File: config.mk
export PLATFORM = ihp-sg13g2
export DESIGN_NAME = shift_sequencer
export DESIGN_NICKNAME = d
export VERILOG_FILES = /design/src/rtl/shift_sequencer.sv
export SDC_FILE = /design/constraint.sdc
export NUM_CORES = 1
export LEC_CHECK = 0
export ABC_AREA = 1
export BUFFER_PORTS_ARGS = -buffer_cell sg13g2_buf_2
export CAP_MARGIN = 20
export CORE_UTILIZATION = 50
export CTS_CLUSTER_DIAMETER = 60
export DETAILED_ROUTE_END_ITERATION = 12
export PLACE_DENSITY = 0.74
export SLEW_MARGIN = 15
export SYNTH_ARGS = -nofsm -noshare
export SYNTH_HDL_FRONTEND = slang
export SYNTH_SLANG_ARGS = --single-unit
export TNS_END_PERCENT = 50
File: constraint.sdc
create_clock -name clock -period 2.8 [get_ports clock]
set_input_delay 0.28 -clock clock [delete_from_list [all_inputs] [get_ports clock]]
set_output_delay 0.28 -clock clock [all_outputs]
set_load 0.005 [all_outputs]
File: src/rtl/shift_sequencer.sv
// Multi-cycle shifter/rotator: moves the operand one bit per clock until the
// effective count runs out, then pulses done with the result and an illegal-op flag.
module shift_sequencer #(
    parameter int WIDTH = 32
) (
    input  logic             clock,
    input  logic             reset,
    input  logic             start,
    input  logic [2:0]       op,
    input  logic [WIDTH-1:0] data_in,
    input  logic [WIDTH-1:0] amount,
    output logic             busy,
    output logic             done,
    output logic [WIDTH-1:0] result,
    output logic             err
);

    localparam int CNT_W = $clog2(WIDTH + 1);
    localparam int AMT_W = $clog2(WIDTH);
    localparam logic [CNT_W-1:0] CNT_FULL = CNT_W'(WIDTH);
    localparam logic [CNT_W-1:0] CNT_ONE  = CNT_W'(1);
    localparam logic [WIDTH-1:0] AMT_FULL = WIDTH'(WIDTH);

    localparam logic [2:0] OP_SHR  = 3'b000;
    localparam logic [2:0] OP_SHRA = 3'b001;
    localparam logic [2:0] OP_SHL  = 3'b010;
    localparam logic [2:0] OP_ROR  = 3'b011;
    localparam logic [2:0] OP_ROL  = 3'b100;

    typedef enum logic [1:0] {
        IDLE  = 2'd0,
        SHIFT = 2'd1,
        DONE  = 2'd2
    } state_t;

    state_t                   state;
    logic [2:0]               op_q;
    logic signed [WIDTH-1:0]  work;
    logic [CNT_W-1:0]         cnt;

    function automatic logic is_legal(input logic [2:0] o);
        return (o == OP_SHR) || (o == OP_SHRA) || (o == OP_SHL) ||
               (o == OP_ROR) || (o == OP_ROL);
    endfunction

    // Linear shifts saturate at a full-width count; rotates wrap modulo WIDTH.
    function automatic logic [CNT_W-1:0] eff_count(input logic [2:0]       o,
                                                   input logic [WIDTH-1:0] a);
        logic [CNT_W-1:0] k;
        k = '0;
        case (o)
            OP_SHR, OP_SHRA, OP_SHL: k = (a > AMT_FULL) ? CNT_FULL : a[CNT_W-1:0];
            OP_ROR, OP_ROL:          k = CNT_W'(a[AMT_W-1:0]);
            default:                 k = '0;
        endcase
        return k;
    endfunction

    function automatic logic signed [WIDTH-1:0] step(input logic [2:0]              o,
                                                     input logic signed [WIDTH-1:0] w);
        logic signed [WIDTH-1:0] s;
        s = w;
        case (o)
            OP_SHR:  s = $signed({1'b0, w[WIDTH-1:1]});
            OP_SHRA: s = w >>> 1;
            OP_SHL:  s = $signed({w[WIDTH-2:0], 1'b0});
            OP_ROR:  s = $signed({w[0], w[WIDTH-1:1]});
            OP_ROL:  s = $signed({w[WIDTH-2:0], w[WIDTH-1]});
            default: s = w;
        endcase
        return s;
    endfunction

    always_ff @(posedge clock) begin
        if (reset) begin
            state  <= IDLE;
            op_q   <= '0;
            work   <= '0;
            cnt    <= '0;
            busy   <= 1'b0;
            done   <= 1'b0;
            err    <= 1'b0;
            result <= '0;
        end else begin
            case (state)
                IDLE: begin
                    done <= 1'b0;
                    if (start) begin
                        op_q  <= op;
                        work  <= $signed(data_in);
                        cnt   <= eff_count(op, amount);
                        err   <= 1'b0;
                        busy  <= 1'b1;
                        state <= SHIFT;
                    end
                end
                SHIFT: begin
                    if (cnt != '0) begin
                        work <= step(op_q, work);
                        cnt  <= cnt - CNT_ONE;
                    end else begin
                        result <= work;
                        err    <= ~is_legal(op_q);
                        done   <= 1'b1;
                        state  <= DONE;
                    end
                end
                DONE: begin
                    // start is deliberately not sampled here; next acceptance is in IDLE
                    done  <= 1'b0;
                    busy  <= 1'b0;
                    state <= IDLE;
                end
                default: begin
                    done  <= 1'b0;
                    busy  <= 1'b0;
                    state <= IDLE;
                end
            endcase
        end
    end

endmodule

==> flow_summary.json, run 1 <==
{
  "status": "finished, violations left",
  "violations": "fanout limit",
  "reg2reg_slack_ns": 1.00,
  "finalNonFillerCells": 806,
  "grt.overflow.total": 0,
  "swShare": 0.250,
  "synthTopCellsByArea": "dfrbpq_1 (44%), a21oi_1 (8.6%), nor2_2 (7.8%)",
  "required_ns": 3.02,
  "relSlewSlack": 0.892,
  "tap_cells": 0,
  "crit_path_end_kind": "register",
  "p_int_uw": 2450,
  "hold_viol_final": 0,
  "yosysTopAreaCellShare": 0.443,
  "grtUsageTotal": 0.0817,
  "synth_common_cells": "a21oi_1 (82), dfrbpq_1 (78), inv_1 (77), nor2_2 (62), nand2_2 (60)",
  "num_io_pins": 105,
  "routabilityCongestion": 0.568,
  "period_share": 0.643,
  "first_global_vias": 4291,
  "diodes": 0,
  "dr.pass1.iters": 4,
  "nets": 876,
  "wl_per_cell_um": 19.9,
  "port-buffer-count": 104,
  "path_class": "reg2reg",
  "clk_path_buf_depth": 2,
  "path_max_fanout": 8,
  "fin_util": 0.614,
  "initial_core_util": 0.514,
  "syn_area_per_cell_um2": 14.5,
  "rsz0062_at_grt": "false",
  "die_area_um2": 27700,
  "htreeDepth": 4,
  "synth_area_leader_cell": "dfrbpq_1",
  "synth_most_common_cell": "a21oi_1",
  "routed_wl_um": 16000,
  "synth_cells": 594,
  "yosys_most_used_dff": "dfrbpq_1",
  "max_freq_mhz": 556,
  "worst_pin_slew_ns": 0.271,
  "clk_pin_slew_ns": 0.03,
  "antenna_found_initial": 0,
  "viasPerCell": 5.14,
  "dp_hpwl_um": 13200,
  "final-setup-viol-count": 0,
  "power.leakage_uw": 0.446,
  "coreArea_um2": 16800,
  "crit_path_start_kind": "register",
  "cts_setup_buffers": 0,
  "dpl.cell_count": 787,
  "min_to": "err",
  "cts_tree": "done",
  "p_clk_frac": 0.222,
  "drv_fanout": 1,
  "cts_resized": 0,
  "grt_first_pass_wirelength_um": 26500,
  "comb_power_share": 0.220,
  "cellPowerDensity_nw_per_um2": 317,
  "fin_setup_tns_ns": 0,
  "initialDrtViolationCount": 248,
  "holdBufCountCts": 0,
  "die_w_um": 166,
  "area_delta_synth_final_pct": 19.6,
  "arrival_ns": 2.02,
  "holdPathStages": 2,
  "r2r-start": "cnt[0]",
  "grt_max_degree": 17,
  "cts_sinks": 78,
  "drc": 0,
  "drv_slew": 0,
  "antenna_left": 0,
  "rows": 34,
  "drv_cap": 0,
  "r2r_cells": 11,
  "synth_area_um2": 8620,
  "clkLatencyLatePin_ns": 0.34,
  "switchingPower_uw": 817,
  "synth_seq_cells": 78,
  "synth.yosys.warnings": 1,
  "cts_root_buf": "buf_4",
  "worstHoldStart": "reset",
  "clock_skew_ns": 0.00930,
  "ys_seq_area_frac": 0.443,
  "seqPwrFrac": 0.558,
  "peakVddDrop_v": 0.00410,
  "vias": 4144,
  "yosysUniqueCellTypes": 31,
  "period_minus_slack_ns": 1.80,
  "dieHeight_um": 166,
  "hold_class": "in2reg",
  "drive_gt1_frac": 0.308,
  "regToRegEndpoint": "work[15]",
  "cts_made_buffers": 17
}
## worst max-delay path: stages, from the launching register on
cell and delay, ns:
dfrbpq_1 0.22, nor2_2 0.10, nand2b_2 0.07, nor2_2 0.08, nand3b_1 0.21, a21oi_2 0.24
nor2_2 0.16, buf_1 0.21, buf_1 0.23, nand2_2 0.06, nand2_2 0.05, nor2_2 0.05
## power by group through the flow
stage / logic [uW] / registers, uW / clock network [uW]
floorplan: 603 / 1820 / 0
global route: 814 / 1840 / 789
global placement: 690 / 1840 / 0
CTS: 719 / 1830 / 743
finish: 721 / 1820 / 726
detailed placement: 716 / 1840 / 0
## state kept, by name, summed over array words and instances, names as in the netlist
signal	flops
result	32
work	32
cnt	6
op_q	3
state	2
busy	1
done	1
err	1
## metrics by stage
step / worst slack (ns) / hold WS (ns) / power [uW] / instance area (um2)
after floorplan: 1.62 / 0.273 / 2420 / 9180
after global placement: 1.10 / 0.275 / 2530 / 9900
after detailed placement: 1.02 / 0.277 / 2560 / 9900
after CTS: 0.999 / 0.0774 / 3290 / 10300
after global routing: 0.824 / 0.0860 / 3440 / 10300
final: 1.00 / 0.0963 / 3270 / 10300
## cells in the final DEF (no fill, tap or decap), types with 4 or more instances in the layout
| master | Yosys | layout |
|---|---|---|
| nand2_2 | 60 | 60 |
| nor2b_1 | 8 | 8 |
| buf_2 | 8 | 104 |
| nor2_1 | 30 | 30 |
| nand2b_1 | 4 | 4 |
| dfrbpq_1 | 78 | 78 |
| nand2_1 | 55 | 55 |
| inv_1 | 77 | 79 |
| nor2_2 | 62 | 62 |
| a21oi_1 | 82 | 82 |
| a22oi_1 | 30 | 30 |
| buf_1 | 15 | 51 |
| tiehi | 1 | 78 |
| buf_8 | 9 | 16 |
| o21ai_1 | 46 | 46 |
| nand3_1 | 8 | 8 |
## worst max path at each step
stage,start,to
global placement,cnt[0],work[6]
CTS,cnt[0],work[15]
global route,cnt[0],work[6]
finish,cnt[0],work[15]
floorplan,cnt[0],work[0]
detailed placement,cnt[0],work[15]
## cell type report
| class | instances | area [um2] |
|---|---|---|
| Multi-Input combinational cell | 398 | 3780 |
| Timing Repair Buffer | 155 | 1310 |
| Fill cell | 977 | 6470 |
| Tie cell | 78 | 566 |
| Inverter | 78 | 426 |
| Clock inverter | 2 | 10.9 |
| Sequential cell | 78 | 3820 |
| Clock buffer | 17 | 392 |
## layer usage
layer	wire, um	up-vias	track usage
Metal4	425	0	0
Metal5	0	-	0
Metal1	-	2302	-
Metal3	6850	95	0.124
Metal2	8760	1747	0.214
## logic make-up after synthesis
logic type | share of synthesized area
other cells | 0.000842
xor+xnor | 0.00337
buf+inv | 0.118
flops | 0.443
compound gates | 0.176
simple gates | 0.259
(Power assumes the default switching activity.)
==> run 2: changes to the inputs <==
- PLACE_DENSITY: 0.74 -> 0.77
- clock period: 2.8 -> 1.6 ns (I/O delays scaled with it)
==> run 2 against run 1 <==
Effect of this change: the flow still finishes with violations (fanout limit); die area unchanged; global-route usage increased by 0.075 points; combinational power increased by 80%; sequential power increased by 75%; design area increased by 1.1%; sequential share of layout area decreased by 0.41 points; total power increased by 76%; critical path type unchanged.
==> flow_summary.json, run 2 (synthesis results as in run 1) <==
{
  "violations": "fanout limit",
  "routed_wl_um": 16500,
  "wl_metal2_um": 9180,
  "placed_cell_area_um2": 9980,
  "period_minus_slack_ns": 1.39,
  "antenna_found_initial": 0,
  "dieHeight_um": 166,
  "viasPerCell": 5.19,
  "drc": 0,
  "top_regs": "result (32), work (32), cnt (6)",
  "drv_cap": 0,
  "rows": 34,
  "cts_made_buffers": 17,
  "grt.overflow.total": 0,
  "dp_hpwl_um": 13400,
  "crit_start": "cnt[0]",
  "vias": 4232,
  "grt_max_degree": 17,
  "cts_tree": "done",
  "clk_pin_slew_ns": 0.03,
  "drv_slew": 0,
  "dr.pass1.iters": 4,
  "rsz0062_at_grt": "false",
  "clk_path_buf_depth": 2,
  "drive_gt1_frac": 0.316,
  "regArea_um2": 3820,
  "power_uw": 5770,
  "final_common_cell": "buf_2",
  "worstHoldStart": "op[2]",
  "initialDrtViolationCount": 248,
  "tap_cells": 0,
  "power.leakage_uw": 0.447,
  "die_w_um": 166,
  "cts_root_buf": "buf_4",
  "wl_per_cell_um": 20.2,
  "design_area_um2": 10400,
  "worstPathCellList": "nor2_2, nand2b_2, nor2_2, nand3b_1, buf_4, nand2b_2, buf_2, buf_1, o21ai_1, a21oi_1",
  "area_delta_synth_final_pct": 20.9,
  "grtUsageTotal": 0.0824,
  "port-buffer-count": 104,
  "first_global_vias": 4294,
  "htreeDepth": 4,
  "hold_class": "in2reg",
  "nets": 886,
  "crit_family": "simple AND/OR/NAND/NOR gates",
  "peakVddDrop_v": 0.00585,
  "grt_first_pass_wirelength_um": 26600,
  "setup_ws_ns": 0.207,
  "worst_pin_slew_ns": 0.253,
  "clock_skew_ns": 0.00771,
  "relSlewSlack": 0.899,
  "num_io_pins": 105,
  "arrival_ns": 1.60,
  "clkLatencyLatePin_ns": 0.34,
  "layout_common_cells": "buf_2 (111), a21oi_1 (82), inv_1 (79), dfrbpq_1 (78), tiehi (78)",
  "diodes": 0,
  "status": "finished, violations left",
  "critPathMaxStageDelay_ns": 0.22,
  "hold_viol_final": 0,
  "slowest_stage": "dfrbpq_1",
  "multi_input_area_um2": 3780,
  "die_area_um2": 27700,
  "final-setup-viol-count": 0,
  "coreArea_um2": 16800,
  "cellPowerDensity_nw_per_um2": 553,
  "initial_core_util": 0.514,
  "cts_sinks": 78,
  "wl_metal3_um": 6730,
  "r2r-start": "cnt[0]",
  "fillCellCount": 947,
  "place_ws_ns": 0.119,
  "max_freq_mhz": 718,
  "period_share": 0.871,
  "crit_path_end_kind": "register",
  "fin_setup_tns_ns": 0,
  "antenna_left": 0,
  "routabilityCongestion": 0.538,
  "path_class": "reg2reg",
  "route.metal4.wl_um": 592,
  "required_ns": 1.81,
  "drv_fanout": 1,
  "path_buf_inv": 3,
  "path_max_fanout": 8,
  "crit_path_start_kind": "register"
}
-- run 2: through the flow --
stage	hold WS [ns]	std cells	utilization
global route	0.0367	816	0.621
global placement	0.274	794	0.595
CTS	0.0432	814	0.620
detailed placement	0.279	794	0.595
floorplan	0.213	671	-
finish	0.0545	816	0.621
-- run 2: what timing repair did --
action / in CTS / in global routing
gates resized for setup: 0 / 0
hold buffers: 1 / 0
endpoints found under the setup margin: 0 / 1
endpoints found under the hold margin: 3 / 0
setup buffers: 0 / 2
-- run 2: final cells by class --
| type | count | area share |
|---|---|---|
| Clock buffer | 17 | 0.0376 |
| Clock inverter | 2 | 0.00104 |
| Inverter | 78 | 0.0409 |
| Multi-Input combinational cell | 398 | 0.362 |
| Sequential cell | 78 | 0.367 |
| Tie cell | 78 | 0.0543 |
| Timing Repair Buffer | 165 | 0.137 |
-- run 2: metal layers --
layer | part of all wire | GRT usage | vias to the layer above
Metal5 | 0 | 0 | -
Metal3 | 0.41 | 0.119 | 110
Metal1 | - | - | 2322
Metal4 | 0.036 | 0.000327 | 0
Metal2 | 0.56 | 0.223 | 1800
-- run 2: power by group --
group / total, uW / switching, uW / internal [uW]
clock network: 1270 / 517 / 757
registers: 3190 / 146 / 3040
logic: 1300 / 777 / 525
total: 5770 / 1440 / 4330
-- run 2: worst min-delay path, stage by stage --
cell and delay, ns:
buf_2 0.07, o21ai_1 0.09, a21oi_1 0.04
-- run 2: worst paths after layout --
path | to | slack (ns) | cells past startpoint
worst min-delay path | op_q[2] | 0.05 | 3
worst min register to register | result[7] | 0.29 | 2
worst max-delay path | result[0] | 0.21 | 10
worst max register to register | result[0] | 0.21 | 10
==> run 3: changes to the inputs <==
- PLACE_DENSITY: 0.77 -> 0.73
==> run 3 against run 2 <==
Effect of this change: the flow still finishes with violations (fanout limit); combinational power about the same; clock-buffer cell count unchanged; utilization up 0.17 points; setup slack better by 0.010 ns; sequential share of layout area down 0.10 points; design area up 0.28%; total power down 0.25%; clock skew down 0.0024 ns.
==> flow_summary.json, run 3 (synthesis results as in run 1) <==
{
  "grt_first_pass_wirelength_um": 26500,
  "dr.pass1.iters": 4,
  "crit_path_end_kind": "register",
  "design_area_um2": 10500,
  "dieHeight_um": 166,
  "period_minus_slack_ns": 1.38,
  "rsz0062_at_grt": "false",
  "drc": 0,
  "die_w_um": 166,
  "cts_resized": 0,
  "cts_sinks": 78,
  "port-buffer-count": 104,
  "worst_pin_slew_ns": 0.246,
  "required_ns": 1.80,
  "grtUsageTotal": 0.0813,
  "cts_tree": "done",
  "cellPowerDensity_nw_per_um2": 550,
  "initial_core_util": 0.514,
  "nets": 887,
  "holdPathStages": 3,
  "final_common_cell": "buf_2",
  "hold_class": "in2reg",
  "clk_path_buf_depth": 2,
  "htreeDepth": 4,
  "arrival_ns": 1.59,
  "top_regs": "result (32), work (32), cnt (6)",
  "initialDrtViolationCount": 159,
  "viasPerCell": 5.14,
  "regToRegEndpoint": "result[14]",
  "antenna_left": 0,
  "drv_slew": 0,
  "drive_gt1_frac": 0.321,
  "drv_fanout": 1,
  "cts_setup_buffers": 0,
  "reg2reg_slack_ns": 0.22,
  "peakVddDrop_v": 0.00768,
  "min_to": "op_q[1]",
  "routed_wl_um": 16100,
  "diodes": 0,
  "grt.overflow.total": 0,
  "r2r-start": "cnt[0]",
  "first_global_vias": 4385,
  "clock_skew_ns": 0.00527,
  "coreArea_um2": 16800,
  "dp_hpwl_um": 13100,
  "vias": 4196,
  "num_io_pins": 105,
  "drv_cap": 0,
  "die_area_um2": 27700,
  "fin_util": 0.623,
  "relSlewSlack": 0.902,
  "placed_cell_area_um2": 10000,
  "area_delta_synth_final_pct": 21.3,
  "hold_viol_final": 0,
  "cts_root_buf": "buf_4",
  "rows": 34,
  "worstHoldStart": "op[1]",
  "crit_path_start_kind": "register",
  "period_share": 0.864,
  "holdBufCountCts": 1,
  "routabilityCongestion": 0.548,
  "antenna_found_initial": 0,
  "wl_per_cell_um": 19.7,
  "violations": "fanout limit",
  "max_freq_mhz": 723,
  "status": "finished, violations left",
  "cts_made_buffers": 17,
  "fin_setup_tns_ns": 0,
  "path_class": "reg2reg",
  "clk_pin_slew_ns": 0.03,
  "path_max_fanout": 8,
  "r2r_cells": 9,
  "final-setup-viol-count": 0,
  "clkLatencyLatePin_ns": 0.33,
  "power.leakage_uw": 0.448,
  "grt_max_degree": 17,
  "layout_common_cells": "buf_2 (114), a21oi_1 (82), inv_1 (79), dfrbpq_1 (78), tiehi (78)",
  "tap_cells": 0
}
run 3: worst max path at each step:
stage	startpoint	endpoint	slack [ns]	cells after the start
after floorplan	cnt[0]	work[0]	0.42	11
after global placement	cnt[0]	result[15]	0.28	9
after detailed placement	cnt[0]	result[14]	0.22	9
after CTS	cnt[0]	result[14]	0.20	9
after global routing	cnt[0]	work[6]	0.07	11
final	cnt[0]	result[14]	0.22	9
run 3: power by group:
group          total [uW]  internal, uW  switching, uW
combinational        1310           530            775
clock                1260           756            507
sequential           3180          3050            140
run 3: metrics by stage:
step / power (uW) / hold WS [ns] / setup WS (ns) / std cells
final: 5750 / 0.0558 / 0.217 / 817
after global routing: 6060 / 0.0460 / 0.0692 / 817
after CTS: 5790 / 0.0427 / 0.201 / 817
after detailed placement: 4510 / 0.280 / 0.222 / 797
after global placement: 4460 / 0.274 / 0.275 / 797
after floorplan: 4240 / 0.213 / 0.419 / 671
run 3: area by class of cell:
cell class / instances / area (um2)
tie: 78 / 566
clock inverter: 2 / 10.9
clock buffer: 17 / 392
sequential: 78 / 3820
timing repair buffer: 166 / 1460
multi-input combinational: 398 / 3780
fill: 944 / 6330
inverter: 78 / 426
run 3: worst max-delay path, cell delays in order, from the launching register on:
cell      delay [ns]
dfrbpq_1        0.21
nor2_2          0.09
nand2b_2        0.06
nor2_2          0.08
nand3b_1        0.21
nand2b_2        0.20
buf_8           0.11
buf_1           0.13
buf_1           0.10
a21oi_1         0.07
run 3: metal layers:
metal | up-vias | wire, um | track usage
Metal1 | 2328 | - | -
Metal2 | 1779 | 8820 | 0.209
Metal3 | 85 | 6870 | 0.126
Metal4 | 4 | 327 | 0
Metal5 | - | 44 | 0
